File: config.mk
export PLATFORM = asap7
export DESIGN_NAME = imem_loader
export DESIGN_NICKNAME = d
export VERILOG_FILES = /design/src/rtl/imem_pkg.sv /design/src/rtl/Cla64bit.sv /design/src/rtl/imem_loader.sv
export SDC_FILE = /design/constraint.sdc
export NUM_CORES = 1
export LEC_CHECK = 0
export ABC_AREA = 1
export BUFFER_PORTS_ARGS = -buffer_cell BUFx4_ASAP7_75t_R
export CORE_MARGIN = 1
export CORE_UTILIZATION = 30
export CORNER = TC
export DETAILED_ROUTE_END_ITERATION = 8
export SKIP_CTS_REPAIR_TIMING = 1
export SLEW_MARGIN = 30
export SYNTH_ARGS = -nofsm -noshare
export SYNTH_HDL_FRONTEND = slang
export SYNTH_SLANG_ARGS = --single-unit
File: constraint.sdc
# times in ps, capacitances in fF
create_clock -name clk -period 341 [get_ports clk]
set_input_delay 51.15 -clock clk [delete_from_list [all_inputs] [get_ports clk]]
set_output_delay 51.15 -clock clk [all_outputs]
set_load 1 [all_outputs]
File: src/rtl/imem_pkg.sv
// Shared definitions for the instruction-memory loader: FSM encoding, word
// geometry and the default load base address.
package imem_pkg;

  typedef enum logic [1:0] {
    S_IDLE   = 2'd0,
    S_ACCEPT = 2'd1,
    S_WRITE  = 2'd2,
    S_FIN    = 2'd3
  } state_t;

  localparam int unsigned BYTES_PER_WORD = 4;
  localparam int unsigned LANE_W         = 2;

  localparam logic [63:0] BASE_ADDR_DEFAULT = 64'd0;

endpackage

File: src/rtl/Cla64bit.sv
// 64-bit carry-lookahead adder: 4-bit lookahead groups chained through
// group generate/propagate terms.
module Cla64bit (
  input  logic [63:0] a,
  input  logic [63:0] b,
  input  logic        cin,
  output logic [63:0] sum
);

  logic [63:0] g;
  logic [63:0] p;
  logic [63:0] c;

  always_comb begin
    logic carry;
    logic grp_g;
    logic grp_p;
    g     = a & b;
    p     = a ^ b;
    c     = '0;
    carry = cin;
    for (int k = 0; k < 16; k++) begin
      c[4*k]   = carry;
      c[4*k+1] = g[4*k] | (p[4*k] & carry);
      c[4*k+2] = g[4*k+1] | (p[4*k+1] & g[4*k]) | (p[4*k+1] & p[4*k] & carry);
      c[4*k+3] = g[4*k+2] | (p[4*k+2] & g[4*k+1]) | (p[4*k+2] & p[4*k+1] & g[4*k])
               | (p[4*k+2] & p[4*k+1] & p[4*k] & carry);
      grp_g = g[4*k+3] | (p[4*k+3] & g[4*k+2]) | (p[4*k+3] & p[4*k+2] & g[4*k+1])
            | (p[4*k+3] & p[4*k+2] & p[4*k+1] & g[4*k]);
      grp_p = &p[4*k +: 4];
      carry = grp_g | (grp_p & carry);
    end
    sum = p ^ c;
  end

endmodule

File: src/rtl/imem_loader.sv
// Streams 32-bit instruction words into a byte-wide instruction memory,
// little-endian, holding the core off fetch while a session is in progress.
//
//   state    | meaning
//   ---------+----------------------------------------------------------
//   S_IDLE   | no session; waits for start
//   S_ACCEPT | word_ready high; waits for a word
//   S_WRITE  | emits the latched word one byte per cycle, lanes 0..3
//   S_FIN    | one-cycle done pulse, then back to S_IDLE
module imem_loader
  import imem_pkg::*;
#(
  parameter int unsigned MEM_BYTES = 1024,
  parameter logic [63:0] BASE_ADDR = BASE_ADDR_DEFAULT
) (
  input  logic        clk,
  input  logic        rst_n,
  input  logic        start,
  input  logic        word_valid,
  input  logic [31:0] word_data,
  input  logic        word_last,
  output logic        word_ready,
  output logic        wr_en,
  output logic [63:0] wr_addr,
  output logic [7:0]  wr_byte,
  output logic        busy,
  output logic        done,
  output logic        overflow_err,
  output logic [8:0]  words_written
);

  localparam logic [63:0] END_ADDR = BASE_ADDR + 64'(MEM_BYTES);

  state_t            state_q;
  state_t            state_d;
  logic [63:0]       ptr_q;
  logic [63:0]       ptr_next;
  logic [63:0]       lane_addr;
  logic [31:0]       word_q;
  logic              last_q;
  logic [LANE_W-1:0] lane_q;
  logic [8:0]        count_q;
  logic              ovf_q;
  logic              last_lane;
  logic              mem_full;

  assign last_lane = (lane_q == LANE_W'(BYTES_PER_WORD - 1));
  assign ptr_next  = ptr_q + 64'(BYTES_PER_WORD);
  assign mem_full  = (ptr_next == END_ADDR);

  Cla64bit u_addr_add (
    .a   (ptr_q),
    .b   ({{(64-LANE_W){1'b0}}, lane_q}),
    .cin (1'b0),
    .sum (lane_addr)
  );

  always_ff @(posedge clk) begin
    if (!rst_n) state_q <= S_IDLE;
    else        state_q <= state_d;
  end

  always_comb begin
    state_d    = state_q;
    word_ready = 1'b0;
    wr_en      = 1'b0;
    busy       = 1'b1;
    done       = 1'b0;
    case (state_q)
      S_IDLE: begin
        busy = 1'b0;
        if (start) state_d = S_ACCEPT;
      end
      S_ACCEPT: begin
        word_ready = 1'b1;
        if (word_valid) state_d = S_WRITE;
      end
      S_WRITE: begin
        wr_en = 1'b1;
        if (last_lane) begin
          if (last_q || mem_full) state_d = S_FIN;
          else                    state_d = S_ACCEPT;
        end
      end
      S_FIN: begin
        done    = 1'b1;
        state_d = S_IDLE;
      end
      default: state_d = S_IDLE;
    endcase
  end

  // Address and data are forced to zero outside write cycles.
  assign wr_addr = wr_en ? lane_addr : 64'd0;
  assign wr_byte = wr_en ? word_q[{lane_q, 3'b000} +: 8] : 8'd0;

  always_ff @(posedge clk) begin
    if (!rst_n) begin
      ptr_q   <= BASE_ADDR;
      word_q  <= '0;
      last_q  <= 1'b0;
      lane_q  <= '0;
      count_q <= '0;
      ovf_q   <= 1'b0;
    end else begin
      case (state_q)
        S_IDLE: begin
          if (start) begin
            ptr_q   <= BASE_ADDR;
            count_q <= '0;
            ovf_q   <= 1'b0;
          end
        end
        S_ACCEPT: begin
          if (word_valid) begin
            word_q <= word_data;
            last_q <= word_last;
            lane_q <= '0;
          end
        end
        S_WRITE: begin
          lane_q <= lane_q + 1'b1;
          if (last_lane) begin
            ptr_q   <= ptr_next;
            count_q <= count_q + 9'd1;
            if (!last_q && mem_full) ovf_q <= 1'b1;
          end
        end
        default: ;
      endcase
    end
  end

  assign words_written = count_q;
  assign overflow_err  = ovf_q;

endmodule

File: asap7_excerpts/config.mk
# Some lines of asap7/config.mk
# A value set with ?= is a default, which the design's own settings replace.
export DONT_USE_CELLS          = *x1p*_ASAP7* *xp*_ASAP7*
export DONT_USE_CELLS          += SDF* ICG*
export IO_PLACER_H             ?= M4
export IO_PLACER_V             ?= M5
export PLACE_DENSITY ?= 0.60
export MIN_ROUTING_LAYER       ?= M2
export MIN_CLK_ROUTING_LAYER   ?= M4
export MAX_ROUTING_LAYER       ?= M7
File: asap7_excerpts/tech.lef
# Some lines of asap7/lef/asap7_tech_1x_201209.lef
LAYER M2
  TYPE ROUTING ;
  DIRECTION HORIZONTAL ;
  WIDTH 0.018 ;
  PITCH 0.045 0.036 ;
END M2
LAYER M3
  TYPE ROUTING ;
  DIRECTION VERTICAL ;
  PITCH 0.036 ;
  WIDTH 0.018 ;
END M3
LAYER M4
  TYPE ROUTING ;
  DIRECTION HORIZONTAL ;
  PITCH 0.048 ;
  WIDTH 0.024 ;
END M4
LAYER M5
  TYPE ROUTING ;
  DIRECTION VERTICAL ;
  PITCH 0.048 ;
  WIDTH 0.024 ;
END M5
LAYER M6
  TYPE ROUTING ;
  DIRECTION HORIZONTAL ;
  PITCH 0.064 ;
  WIDTH 0.032 ;
END M6
LAYER M7
  TYPE ROUTING ;
  DIRECTION VERTICAL ;
  PITCH 0.064 ;
  WIDTH 0.032 ;
  TYPE ROUTING ;
  DIRECTION VERTICAL ;
END M7
# Some lines of asap7/lef/asap7sc7p5t_28_R_1x_220121a.lef
SITE asap7sc7p5t
  CLASS CORE ;
  SIZE 0.054 BY 0.270 ;
END asap7sc7p5t
File: asap7_excerpts/setRC.tcl
# Some lines of asap7/setRC.tcl
# kohm/um and fF/um, for estimates until the routed wires are extracted.
set_layer_rc -layer M2 -resistance 4.62311E-02 -capacitance 1.84542E-01
set_layer_rc -layer M3 -resistance 3.63251E-02 -capacitance 1.53955E-01
set_layer_rc -layer M4 -resistance 2.03083E-02 -capacitance 1.89434E-01
set_layer_rc -layer M5 -resistance 1.93005E-02 -capacitance 1.71593E-01
set_layer_rc -layer M6 -resistance 1.18619E-02 -capacitance 1.76146E-01
set_layer_rc -layer M7 -resistance 1.25311E-02 -capacitance 1.47030E-01
set_wire_rc -signal -resistance 3.23151E-02 -capacitance 1.73323E-01
set_wire_rc -clock -resistance 5.13971E-02 -capacitance 1.44549E-01
File: asap7_excerpts/cells.lib
/* An excerpt, not the whole library; the values are those that the flow read. Cells: for some kinds
   of gate, the type with the most total area after synthesis of the first run. It also covers part
   of the worst setup path after synthesis of the first run. Some of that path's arcs have their
   delay table, with only the index points near the path's slews and loads. Where several tables fit
   an arc's edges, the slowest sets its delay; tables that set no delay on this path are left out.
   Units and nominal conditions, the same in each file, are given once. Other cells, attributes and
   tables are omitted. */
/* asap7/lib/NLDM/asap7sc7p5t_AO_RVT_TT_nldm_211120.lib.gz */
library (asap7sc7p5t_AO_RVT_TT_nldm_211120) {
  delay_model : table_lookup;
  capacitive_load_unit (1,ff);
  leakage_power_unit : "1pW";
  time_unit : "1ps";
  voltage_unit : "1V";
  input_threshold_pct_fall : 50;
  input_threshold_pct_rise : 50;
  nom_temperature : 25;
  nom_voltage : 0.7;
  output_threshold_pct_fall : 50;
  output_threshold_pct_rise : 50;
  slew_lower_threshold_pct_fall : 10;
  slew_lower_threshold_pct_rise : 10;
  slew_upper_threshold_pct_fall : 90;
  slew_upper_threshold_pct_rise : 90;
  operating_conditions (PVT_0P7V_25C) {
    process : 1;
    temperature : 25;
    voltage : 0.7;
  }
  lu_table_template (delay_template_7x7_x1) {
    variable_1 : input_net_transition;
    variable_2 : total_output_net_capacitance;
  }
  cell (AOI21x1_ASAP7_75t_R) {
    area : 0.11664;
    pin (Y) {
      direction : output;
      function : "(!A1 * !B) + (!A2 * !B)";
      max_capacitance : 23.04;
      timing () {
        related_pin : "A2";
        timing_sense : negative_unate;
        timing_type : combinational;
        cell_rise (delay_template_7x7_x1) {
          index_1 ("10, 20, 40");
          index_2 ("0.36, 0.72");
          values ( \
            "10.205, 11.6247", \
            "12.4691, 14.1163", \
            "15.6743, 17.6764" \
          );
        }
      }
    }
    pin (A1) {
      direction : input;
      capacitance : 1.11252;
    }
    pin (A2) {
      direction : input;
      capacitance : 0.963289;
    }
    pin (B) {
      direction : input;
      capacitance : 1.13437;
    }
  }
}
/* asap7/lib/NLDM/asap7sc7p5t_INVBUF_RVT_TT_nldm_220122.lib.gz */
library (asap7sc7p5t_INVBUF_RVT_TT_nldm_211120) {
  lu_table_template (delay_template_7x7_x1) {
    variable_1 : input_net_transition;
    variable_2 : total_output_net_capacitance;
  }
  cell (INVx2_ASAP7_75t_R) {
    area : 0.05832;
    pin (Y) {
      direction : output;
      function : "!A";
      max_capacitance : 92.16;
      timing () {
        related_pin : "A";
        timing_sense : negative_unate;
        timing_type : combinational;
        cell_rise (delay_template_7x7_x1) {
          index_1 ("20, 40");
          index_2 ("1.44, 2.88, 5.76");
          values ( \
            "11.0707, 14.8192, 20.7805", \
            "14.8689, 20.0835, 27.8112" \
          );
        }
      }
    }
    pin (A) {
      direction : input;
      capacitance : 1.19281;
    }
  }
}
/* asap7/lib/NLDM/asap7sc7p5t_SEQ_RVT_TT_nldm_220123.lib */
library (asap7sc7p5t_SEQ_RVT_TT_nldm_220123) {
  lu_table_template (delay_template_7x7) {
    variable_1 : input_net_transition;
    variable_2 : total_output_net_capacitance;
  }
  cell (DFFHQNx1_ASAP7_75t_R) {
    area : 0.2916;
    leakage_power () {
      value : 229.737;
    }
    pin (QN) {
      direction : output;
      function : "IQN";
      max_capacitance : 46.08;
      timing () {
        related_pin : "CLK";
        timing_sense : non_unate;
        timing_type : rising_edge;
        cell_rise (delay_template_7x7) {
          index_1 ("5, 10");
          index_2 ("2.88, 5.76");
          values ( \
            "59.6949, 73.0025", \
            "61.4278, 74.7336" \
          );
        }
      }
    }
    pin (CLK) {
      direction : input;
      capacitance : 0.474736;
    }
    pin (D) {
      direction : input;
      capacitance : 0.558822;
    }
    ff (IQN,IQNN) {
      clocked_on : "CLK";
      next_state : "!D";
    }
  }
}
/* asap7/lib/NLDM/asap7sc7p5t_SIMPLE_RVT_TT_nldm_211120.lib.gz */
library (asap7sc7p5t_SIMPLE_RVT_TT_nldm_211120) {
  lu_table_template (delay_template_7x7_x1) {
    variable_1 : input_net_transition;
    variable_2 : total_output_net_capacitance;
  }
  cell (NAND2x1_ASAP7_75t_R) {
    area : 0.08748;
    leakage_power () {
      value : 91.2355;
    }
    pin (Y) {
      direction : output;
      function : "(!A) + (!B)";
      max_capacitance : 46.08;
    }
    pin (A) {
      direction : input;
      capacitance : 0.990183;
    }
    pin (B) {
      direction : input;
      capacitance : 0.990331;
    }
  }
  cell (NAND2x2_ASAP7_75t_R) {
    area : 0.1458;
    pin (Y) {
      direction : output;
      function : "(!A) + (!B)";
      max_capacitance : 92.16;
      timing () {
        related_pin : "A";
        timing_sense : negative_unate;
        timing_type : combinational;
        cell_rise (delay_template_7x7_x1) {
          index_1 ("10, 20, 40, 80");
          index_2 ("5.76, 11.52");
          values ( \
            "20.89, 32.3737", \
            "24.5359, 36.0475", \
            "32.0861, 43.7188", \
            "43.8463, 58.3173" \
          );
        }
      }
    }
    pin (A) {
      direction : input;
      capacitance : 1.92205;
    }
    pin (B) {
      direction : input;
      capacitance : 2.03952;
    }
  }
  cell (NOR2x1_ASAP7_75t_R) {
    area : 0.08748;
    leakage_power () {
      value : 82.0628;
    }
    pin (Y) {
      direction : output;
      function : "(!A * !B)";
      max_capacitance : 46.08;
    }
    pin (A) {
      direction : input;
      capacitance : 1.00136;
    }
    pin (B) {
      direction : input;
      capacitance : 1.01718;
    }
  }
  cell (NOR2x2_ASAP7_75t_R) {
    area : 0.1458;
    pin (Y) {
      direction : output;
      function : "(!A * !B)";
      max_capacitance : 92.16;
      timing () {
        related_pin : "A";
        timing_sense : negative_unate;
        timing_type : combinational;
        cell_fall (delay_template_7x7_x1) {
          index_1 ("20, 40");
          index_2 ("2.88, 5.76, 11.52, 23.04");
          values ( \
            "16.426, 21.2654, 30.7164, 49.3939", \
            "21.9103, 27.9938, 37.7915, 56.8479" \
          );
        }
      }
    }
    pin (A) {
      direction : input;
      capacitance : 1.93079;
    }
    pin (B) {
      direction : input;
      capacitance : 2.05083;
    }
  }
  cell (OR3x1_ASAP7_75t_R) {
    area : 0.08748;
    pin (Y) {
      direction : output;
      function : "(A) + (B) + (C)";
      max_capacitance : 46.08;
      timing () {
        related_pin : "C";
        timing_sense : positive_unate;
        timing_type : combinational;
        cell_fall (delay_template_7x7_x1) {
          index_1 ("10, 20");
          index_2 ("0.72, 1.44");
          values ( \
            "29.074, 32.6708", \
            "31.1625, 34.7543" \
          );
        }
      }
    }
    pin (A) {
      direction : input;
      capacitance : 0.591509;
    }
    pin (B) {
      direction : input;
      capacitance : 0.553062;
    }
    pin (C) {
      direction : input;
      capacitance : 0.553348;
    }
  }
  cell (XOR2x2_ASAP7_75t_R) {
    area : 0.16038;
    pin (Y) {
      direction : output;
      function : "(A * !B) + (!A * B)";
      max_capacitance : 92.16;
      timing () {
        related_pin : "A";
        timing_sense : positive_unate;
        timing_type : combinational;
        when : "!B";
        cell_fall (delay_template_7x7_x1) {
          index_1 ("10, 20, 40, 80");
          index_2 ("1.44, 2.88");
          values ( \
            "27.5639, 31.1877", \
            "30.7629, 34.3756", \
            "37.2892, 40.904", \
            "47.2866, 51.0769" \
          );
        }
      }
    }
    pin (A) {
      direction : input;
      capacitance : 0.920837;
    }
    pin (B) {
      direction : input;
      capacitance : 0.972031;
    }
  }
}
Cells and area after synthesis of the first run, for the excerpt's cell types:

Cells by type
* DFFHQNx1: count 109, area of all instances 31.784 µm²
* NOR2x1: count 196, area of all instances 17.146 µm²
* NAND2x1: count 132, area of all instances 11.547 µm²
* AOI21x1: count 71, area of all instances 8.281 µm²
* NOR2x2: count 10, area of all instances 1.458 µm²
* XOR2x2: count 8, area of all instances 1.283 µm²
* NAND2x2: count 8, area of all instances 1.166 µm²
* OR3x1: count 6, area of all instances 0.525 µm²
* INVx2: count 3, area of all instances 0.175 µm²
* other types (16): count 531, area of all instances 45.111 µm²
* all cells: count 1074, area of all instances 118.477 µm²

Worst setup path after synthesis of the first run, arc by arc:

Ideal clock, no wire load.

* path type: register -> register
* launch clock arrival: 0.0 ps

Arc by arc
* DFFHQNx1: timing arc CLK -> QN, edge in and out rise -> rise, input transition 0.0 ps, fanout 3, load capacitance 3.66 fF, arc delay 61.6 ps, arrival at the output 61.6 ps
* NOR2x2: timing arc B -> Y, edge in and out rise -> fall, input transition 43.6 ps, fanout 4, load capacitance 5.09 fF, arc delay 25.5 ps, arrival at the output 87.1 ps
* NAND2x2: timing arc A -> Y, edge in and out fall -> rise, input transition 28.4 ps, fanout 6, load capacitance 6.79 fF, arc delay 29.8 ps, arrival at the output 116.9 ps
* NOR2x2: timing arc A -> Y, edge in and out rise -> fall, input transition 39.3 ps, fanout 8, load capacitance 10.19 fF, arc delay 35.3 ps, arrival at the output 152.2 ps
* NAND2x2: timing arc B -> Y, edge in and out fall -> rise, input transition 44.0 ps, fanout 4, load capacitance 4.29 fF, arc delay 27.2 ps, arrival at the output 179.4 ps
* NOR2x2: timing arc A -> Y, edge in and out rise -> fall, input transition 31.6 ps, fanout 6, load capacitance 5.18 fF, arc delay 24.0 ps, arrival at the output 203.4 ps
* INVx2: timing arc A -> Y, edge in and out fall -> rise, input transition 27.1 ps, fanout 3, load capacitance 2.51 fF, arc delay 15.6 ps, arrival at the output 219.0 ps
* NOR2x1: timing arc B -> Y, edge in and out rise -> fall, input transition 17.7 ps, fanout 3, load capacitance 3.13 fF, arc delay 19.9 ps, arrival at the output 238.9 ps
* XOR2x2: timing arc A -> Y, edge in and out fall -> fall, input transition 27.2 ps, fanout 2, load capacitance 1.65 fF, arc delay 33.6 ps, arrival at the output 272.5 ps
* NOR3x1: timing arc C -> Y, edge in and out fall -> rise, input transition 12.8 ps, fanout 1, load capacitance 1.29 fF, arc delay 16.5 ps, arrival at the output 289.0 ps
* NAND3x1: timing arc A -> Y, edge in and out rise -> fall, input transition 21.2 ps, fanout 2, load capacitance 1.65 fF, arc delay 14.2 ps, arrival at the output 303.2 ps
* OR3x1: timing arc C -> Y, edge in and out fall -> fall, input transition 18.3 ps, fanout 1, load capacitance 0.96 fF, arc delay 32.0 ps, arrival at the output 335.2 ps
* AOI21x1: timing arc A2 -> Y, edge in and out fall -> rise, input transition 13.6 ps, fanout 1, load capacitance 0.56 fF, arc delay 11.9 ps, arrival at the output 347.0 ps

* arrival time: 347.0 ps
* required time: 320.2 ps
* setup slack: -26.8 ps

==> results of run 1 <==
layout make-up:
| cell class | count | share of cell area [%] |
|---|---|---|
| Timing Repair Buffer | 301 | 19.1 |
| Inverter | 118 | 3.50 |
| Tap cell | 146 | 2.82 |
| Sequential cell | 109 | 21.0 |
| Clock buffer | 10 | 0.685 |
| Clock inverter | 6 | 1.23 |
| Multi-Input combinational cell | 794 | 51.6 |
path summary, 6_finish.rpt:
check,endpoint,start,depth (start not counted)
worst max register to register,state_q[1],ptr_q[3],14
worst min-delay path,word_q[0],word_data[0],2
worst max-delay path,state_q[1],ptr_q[3],14
worst min register to register,overflow_err,overflow_err,1
synth_stat cells (all sizes together):
library cell and instances:
AOI21 71, DFFHQN 109, NAND2 140, OA21 44, AOI22 2, OA211 12, OR3 6, BUF 53
AOI221 1, AO32 37, NOR3 5, OAI21 17, XOR2 8, AND2 87, INV 118, NAND3 6
AND3 93, AO21 46, NOR2 206, OAI22 13
sequential cells by signal, summed over array words and instances (netlist names):
name / cells
ptr_q: 62
state_q: 2
words_written: 9
overflow_err: 1
word_q: 32
last_q: 1
lane_q: 2
report_power, final:
| part | switching (W) | internal (W) | total, W |
|---|---|---|---|
| combinational | 0.0000911 | 0.0000667 | 0.000158 |
| sequential | 0.00000900 | 0.000394 | 0.000403 |
| clock | 0.000159 | 0.0000703 | 0.000230 |
cells by family (layout without fill, tap and decap cells):
kind of cell / after synthesis / after routing / share of synthesized area (%)
simple gates: 543 / 543 / 41.7
compound gates: 243 / 243 / 22.7
buf+inv: 171 / 435 / 7.74
flops: 109 / 109 / 26.8
xor+xnor: 8 / 8 / 1.08
metrics by stage:
step                      power [W]  utilization [%]  hold slack, ps  instances
after floorplan            0.000529                -            51.6       1074
after global placement     0.000561             36.9            54.3       1429
after detailed placement   0.000561             36.9            54.0       1429
after CTS                  0.000777             37.7           -1.56       1445
after global routing       0.000813             38.7           0.378       1484
final                      0.000790             38.7            3.82       1484
per-layer routing:
| layer | vias up | global-route usage (%) | part of all wire (%) |
|---|---|---|---|
| M1 | 4028 | - | - |
| M4 | 85 | 2.58 | 8.6 |
| M6 | 0 | 0 | 0 |
| M2 | 5459 | 19.7 | 41 |
| M3 | 486 | 17.0 | 48 |
| M7 | - | 0 | 0 |
| M5 | 0 | 1.24 | 2.1 |
==> metrics.md, run 1 <==
| Metric | Value |
|---|---|
| Die area | 478 sq um |
| Worst path max stage delay | 69 ps |
| Worst EP required | 411 ps |
| WS Path Type | flop to flop |
| Placed cell area | 144 sq um |
| TNS Setup | -67.4 ps |
| Dpl ws | -31.4 ps |
| Synth Instances | 1074 |
| Final instance area | 151 sq um |
| Inserted Clock Buffers | 9 |
| Largest net degree at the start of global routing | 50 |
| Cells taking the most area after synthesis | DFFHQNx1 (27%), NOR2x1 (14%), NAND2x1 (9.7%) |
| Iter 0 DRT Violations | 202 |
| CTS tree | done |
| Detailed Routing Iterations Pass 1 | 3 |
| Final ANT Viol Nets | 0 |
| FP Rows | 73 |
| Fin. max-slew vios | 0 |
| Number of synthesized register bits | 109 |
| Yosys warning total | 1 |
| DP HPWL | 2.64 mm |
| Yosys top cell area share | 26.8% |
| Average cell area after synthesis | 0.110 sq um |
| Clk sinks | 109 |
| RD Place Congestion | 0.603 |
| Fill count | 2046 |
| Clock Latency Late Sink | 74 ps |
| Max rail drop VDD | 2.61 mV |
| Area Growth Syn to Fin | 27.6% |
| DRC errors left | 0 |
| Antenna diode count | 0 |
| Critical Path Most Common Cell | NOR2x2 |
| Unrepaired setup endpoints after global routing | yes |
| Syn Nets | 1111 |
| Highest Clock Rate | 2660 MHz |
| Final worst slack | -34.6 ps |
| Routed length on M4 | 288 um |
| Initial Util | 30.3% |
| Clk_skew | 7.88 ps |
| Most common cell after layout, fill and taps aside | NOR2x1 |
| Cell family with most CP delay | simple AND/OR/NAND/NOR gates |
| CTS H-tree depth | 3 |
| WL M3 | 1.62 mm |
| Number of global-route vias before repair | 9237 |
| Cell Pwr Density | 5230 nW/um^2 |
| Hold Crit Class | input port to flop |
| Worst Max-Slew Pin Slew | 133 ps |
| Final hold vios | 0 |
| LEAKAGE | 164 nW |
| Library cells used by synthesis | 25 |
| Fin crit period | 376 ps |
| GRT overflow | 0 |
| Storage element area | 31.8 sq um |
| Root Driver | BUFx4 |
| Failing checks | setup timing |
| Routed vias/inst | 6.78 |
| Relative slew slack | 58.3% |
| Share of layout cells above drive strength 1 | 37.6% |
| Clk slew on worst S/H paths | 42 ps |
| Setup crit end kind | flop |
| DRT Wirelength | 3.36 mm |
| PortBufs | 122 |
| Most frequent cells in the layout | NOR2x1 (191), BUFx3 (133), BUFx4 (132) |
| Area leader, netlist | DFFHQNx1 |
| Wl on M2 | 1.38 mm |
| Max Buffers Root-to-Sink | 2 |
| Buffers plus inverters on the worst setup path | 0 |
| Vias | 10100 |
| Die X | 21.9 um |
| Tcrit/Tclk final | 110% |
| Critical Path AT | 446 ps |
| Die H | 21.9 um |
| Final net count | 1370 |
| Crit path max fanout | 6 |
| Status | finished with violations |
| Routed WL per cell | 2.26 um |
| Critical path startpoint category | flop |
| Core region area | 391 sq um |
| Area occupied by multi-input gates | 78.0 sq um |
| Cell at the slowest stage of the critical path | DFFHQNx1 |
| First-pass GRT wire length | 5.05 mm |
| Cells along the critical path | NOR2x2 > NAND2x2 > NOR2x2 > NAND2x2 > NOR2x2 > AND2x2 > NOR2x2 > NOR2x1 > NAND2x1 > NOR2x1 > NAND3x1 > OAI21x1 > NAND2x1 > AOI21x1 |
| Register area share after synthesis | 26.8% |
| Reg2Reg Setup Slack | -35 ps |
| Synthesized cell area | 118 sq um |
| Final setup vio count | 3 |
| Overall Global Routing Usage | 8.36% |
| I/O pins | 123 |
| Number of max-cap violations | 0 |
No activity file was read; power rests on OpenSTA's default activity.
==> inputs of run 2 (changes only) <==
--- a/config.mk
+++ b/config.mk
@@ -7,6 +7,7 @@
 export LEC_CHECK = 0
 export ABC_AREA = 1
 export BUFFER_PORTS_ARGS = -buffer_cell BUFx4_ASAP7_75t_R
+export CORE_ASPECT_RATIO = 2
 export CORE_MARGIN = 1
 export CORE_UTILIZATION = 30
 export CORNER = TC
==> metrics.md, run 2 (synthesis gave the netlist of run 1 again) <==
| Metric | Value |
|---|---|
| Critical Path AT | 431 ps (was 446 ps) |
| Largest net degree at the start of global routing | 72 (was 50) |
| Worst EP required | 396 ps (was 411 ps) |
| Dpl ws | -34.1 ps (was -31.4 ps) |
| Sw frac | 31.4% (was 32.8%) |
| Final ANT Viol Nets | 0 (unchanged) |
| Status | finished with violations (unchanged) |
| LEAKAGE | 161 nW (was 164 nW) |
| Final worst slack | -34.5 ps (was -34.6 ps) |
| Root Driver | BUFx8 (was BUFx4) |
| Number of max-cap violations | 0 (unchanged) |
| Die area | 483 sq um (was 478 sq um) |
| Final instance area | 150 sq um (was 151 sq um) |
| Overall Global Routing Usage | 8.96% (was 8.36%) |
| Clk_skew | 6.36 ps (was 7.88 ps) |
| Share of layout cells above drive strength 1 | 35.7% (was 37.6%) |
| Max Buffers Root-to-Sink | 2 (unchanged) |
| GRT overflow | 0 (unchanged) |
| Routed WL per cell | 2.39 um (was 2.26 um) |
| First-pass GRT wire length | 5.26 mm (was 5.05 mm) |
| Clock Latency Late Sink | 63 ps (was 74 ps) |
| CTS tree | done (unchanged) |
| Highest Clock Rate | 2660 MHz (about the same) |
| FP Rows | 103 (was 73) |
| Buffers plus inverters on the worst setup path | 1 (was 0) |
| Clk pwr share | 32.5% (was 29.1%) |
| Initial Util | 30.5% (was 30.3%) |
| Antenna diode count | 0 (unchanged) |
| Critical Path Most Common Cell | NAND2x1 (was NOR2x2) |
| Most frequent cells in the layout | NOR2x1 (190), NAND2x1 (131), BUFx3 (128) (was NOR2x1 (191), BUFx3 (133), BUFx4 (132)) |
| Comb power frac | 17.7% (was 20.0%) |
| Critical path startpoint category | flop (unchanged) |
| Worst Max-Slew Pin Slew | 139 ps (was 133 ps) |
| Clk slew on worst S/H paths | 25 ps (was 42 ps) |
| WS Path Type | flop to flop (unchanged) |
| Hold Crit Class | input port to flop (unchanged) |
| Unrepaired setup endpoints after global routing | yes (unchanged) |
| PortBufs | 122 (unchanged) |
| Tcrit/Tclk final | 110% (about the same) |
| Setup crit end kind | flop (unchanged) |
| Max reg flops | 62 (unchanged) |
| Die H | 30.1 um (was 21.9 um) |
| Crit path max fanout | 4 (was 6) |
| Max rail drop VDD | 2.41 mV (was 2.61 mV) |
| DRT Wirelength | 3.61 mm (was 3.36 mm) |
| Cell Pwr Density | 5410 nW/um^2 (was 5230 nW/um^2) |
| Core region area | 389 sq um (was 391 sq um) |
| Area occupied by multi-input gates | 78.0 sq um (unchanged) |
| Fin. max-slew vios | 0 (unchanged) |
| Inserted Clock Buffers | 9 (unchanged) |
| Most common cell after layout, fill and taps aside | NOR2x1 (unchanged) |
| Vias | 9811 (was 10100) |
| Sw power | 0.000254 W (was 0.000259 W) |
| Placed cell area | 145 sq um (was 144 sq um) |
| Internal Pwr Total | 0.000555 W (was 0.000531 W) |
| Cell family with most CP delay | simple AND/OR/NAND/NOR gates (unchanged) |
| Relative slew slack | 56.6% (was 58.3%) |
| DRC errors left | 0 (unchanged) |
| Reg power frac | 49.8% (was 51.0%) |
| Final setup vio count | 3 (unchanged) |
| Final hold vios | 0 (unchanged) |
| Top reg by flops | ptr_q (unchanged) |
| Cell at the slowest stage of the critical path | DFFHQNx1 (unchanged) |
| CTS H-tree depth | 3 (unchanged) |
| Storage element area | 31.8 sq um (unchanged) |
| Worst path max stage delay | 71 ps (was 69 ps) |
| TNS Setup | -70.4 ps (was -67.4 ps) |
| Die X | 16.1 um (was 21.9 um) |
| I/O pins | 123 (unchanged) |
| DP HPWL | 2.90 mm (was 2.64 mm) |
| Final net count | 1334 (was 1370) |
| Fin crit period | 376 ps (about the same) |
| Routed vias/inst | 6.51 (was 6.78) |
| Failing checks | setup timing (unchanged) |
| Fill count | 2004 (was 2046) |
| Iter 0 DRT Violations | 138 (was 202) |
| Number of global-route vias before repair | 9364 (was 9237) |
| Cells along the critical path | NOR2x1 > NAND2x1 > NOR2x1 > NAND2x1 > NOR2x2 > BUFx3 > AND2x2 > OAI22x1 > NOR3x1 > NAND3x1 > OAI21x1 > NAND2x1 > AOI21x1 (was NOR2x2 > NAND2x2 > NOR2x2 > NAND2x2 > NOR2x2 > AND2x2 > NOR2x2 > NOR2x1 > NAND2x1 > NOR2x1 > NAND3x1 > OAI21x1 > NAND2x1 > AOI21x1) |
| Area Growth Syn to Fin | 26.3% (was 27.6%) |
| Total Power | 0.000810 W (was 0.000790 W) |
| Detailed Routing Iterations Pass 1 | 4 (was 3) |
| Clk sinks | 109 (unchanged) |
| RD Place Congestion | 0.605 (was 0.603) |
run 2: changes by cell type in the layout (fill, tap and decap cells not counted), sizes merged:
cell,delta
BUF,-37
CKINVDC,-3
INV,+4
run 2: routing by layer:
| layer | routed length (um) | vias to the layer above | track usage (%) |
|---|---|---|---|
| M7 | 0 | - | 0 |
| M6 | 0 | 0 | 0 |
| M5 | 130 | 0 | 2.85 |
| M4 | 230 | 85 | 2.17 |
| M3 | 2120 | 464 | 22.4 |
| M2 | 1130 | 5306 | 15.3 |
| M1 | - | 3956 | - |
run 2: layout make-up:
| type | count | share of cell area [%] |
|---|---|---|
| Multi-Input combinational cell | 794 | 52.1 |
| Sequential cell | 109 | 21.2 |
| Clock inverter | 7 | 0.779 |
| Timing Repair Buffer | 265 | 17.3 |
| Inverter | 118 | 3.52 |
| Clock buffer | 9 | 1.05 |
| Tap cell | 206 | 4.01 |
run 2: worst register-to-register path: stages (launching register included):
cell      delay (ps)
DFFHQNx1          71
NOR2x1            25
NAND2x1           27
NOR2x1            23
NAND2x1           28
NOR2x2            25
BUFx3             27
AND2x2            22
OAI22x1           22
NOR3x1            32
NAND3x1           29
OAI21x1           15
NAND2x1           14
AOI21x1           11
run 2: through the flow:
step	hold slack (ps)	instances	util, %
2_1_floorplan	51.6	1074	-
3_3_place_gp	53.8	1480	37.3
6_report	17.0	1508	38.5
3_5_place_dp	53.9	1480	37.3
5_1_grt	12.7	1508	38.5
4_1_cts	15.6	1496	38.0
run 2: worst paths after layout:
path                       from      endpoint  slack [ps]  cells after the start
setup reg to reg      ptr_q[18]    state_q[1]         -35                     13
hold / removal    word_data[19]    word_q[19]          17                      2
setup / recovery      ptr_q[18]    state_q[1]         -35                     13
hold reg to reg    overflow_err  overflow_err          55                      1
run 2: power groups by stage:
stage                     sequential (W)  combinational [W]  clock (W)
after detailed placement        0.000420           0.000142          0
after CTS                       0.000404           0.000143   0.000267
after global routing            0.000404           0.000151   0.000277
final                           0.000403           0.000143   0.000263
after global placement          0.000420           0.000142          0
after floorplan                 0.000420           0.000109          0
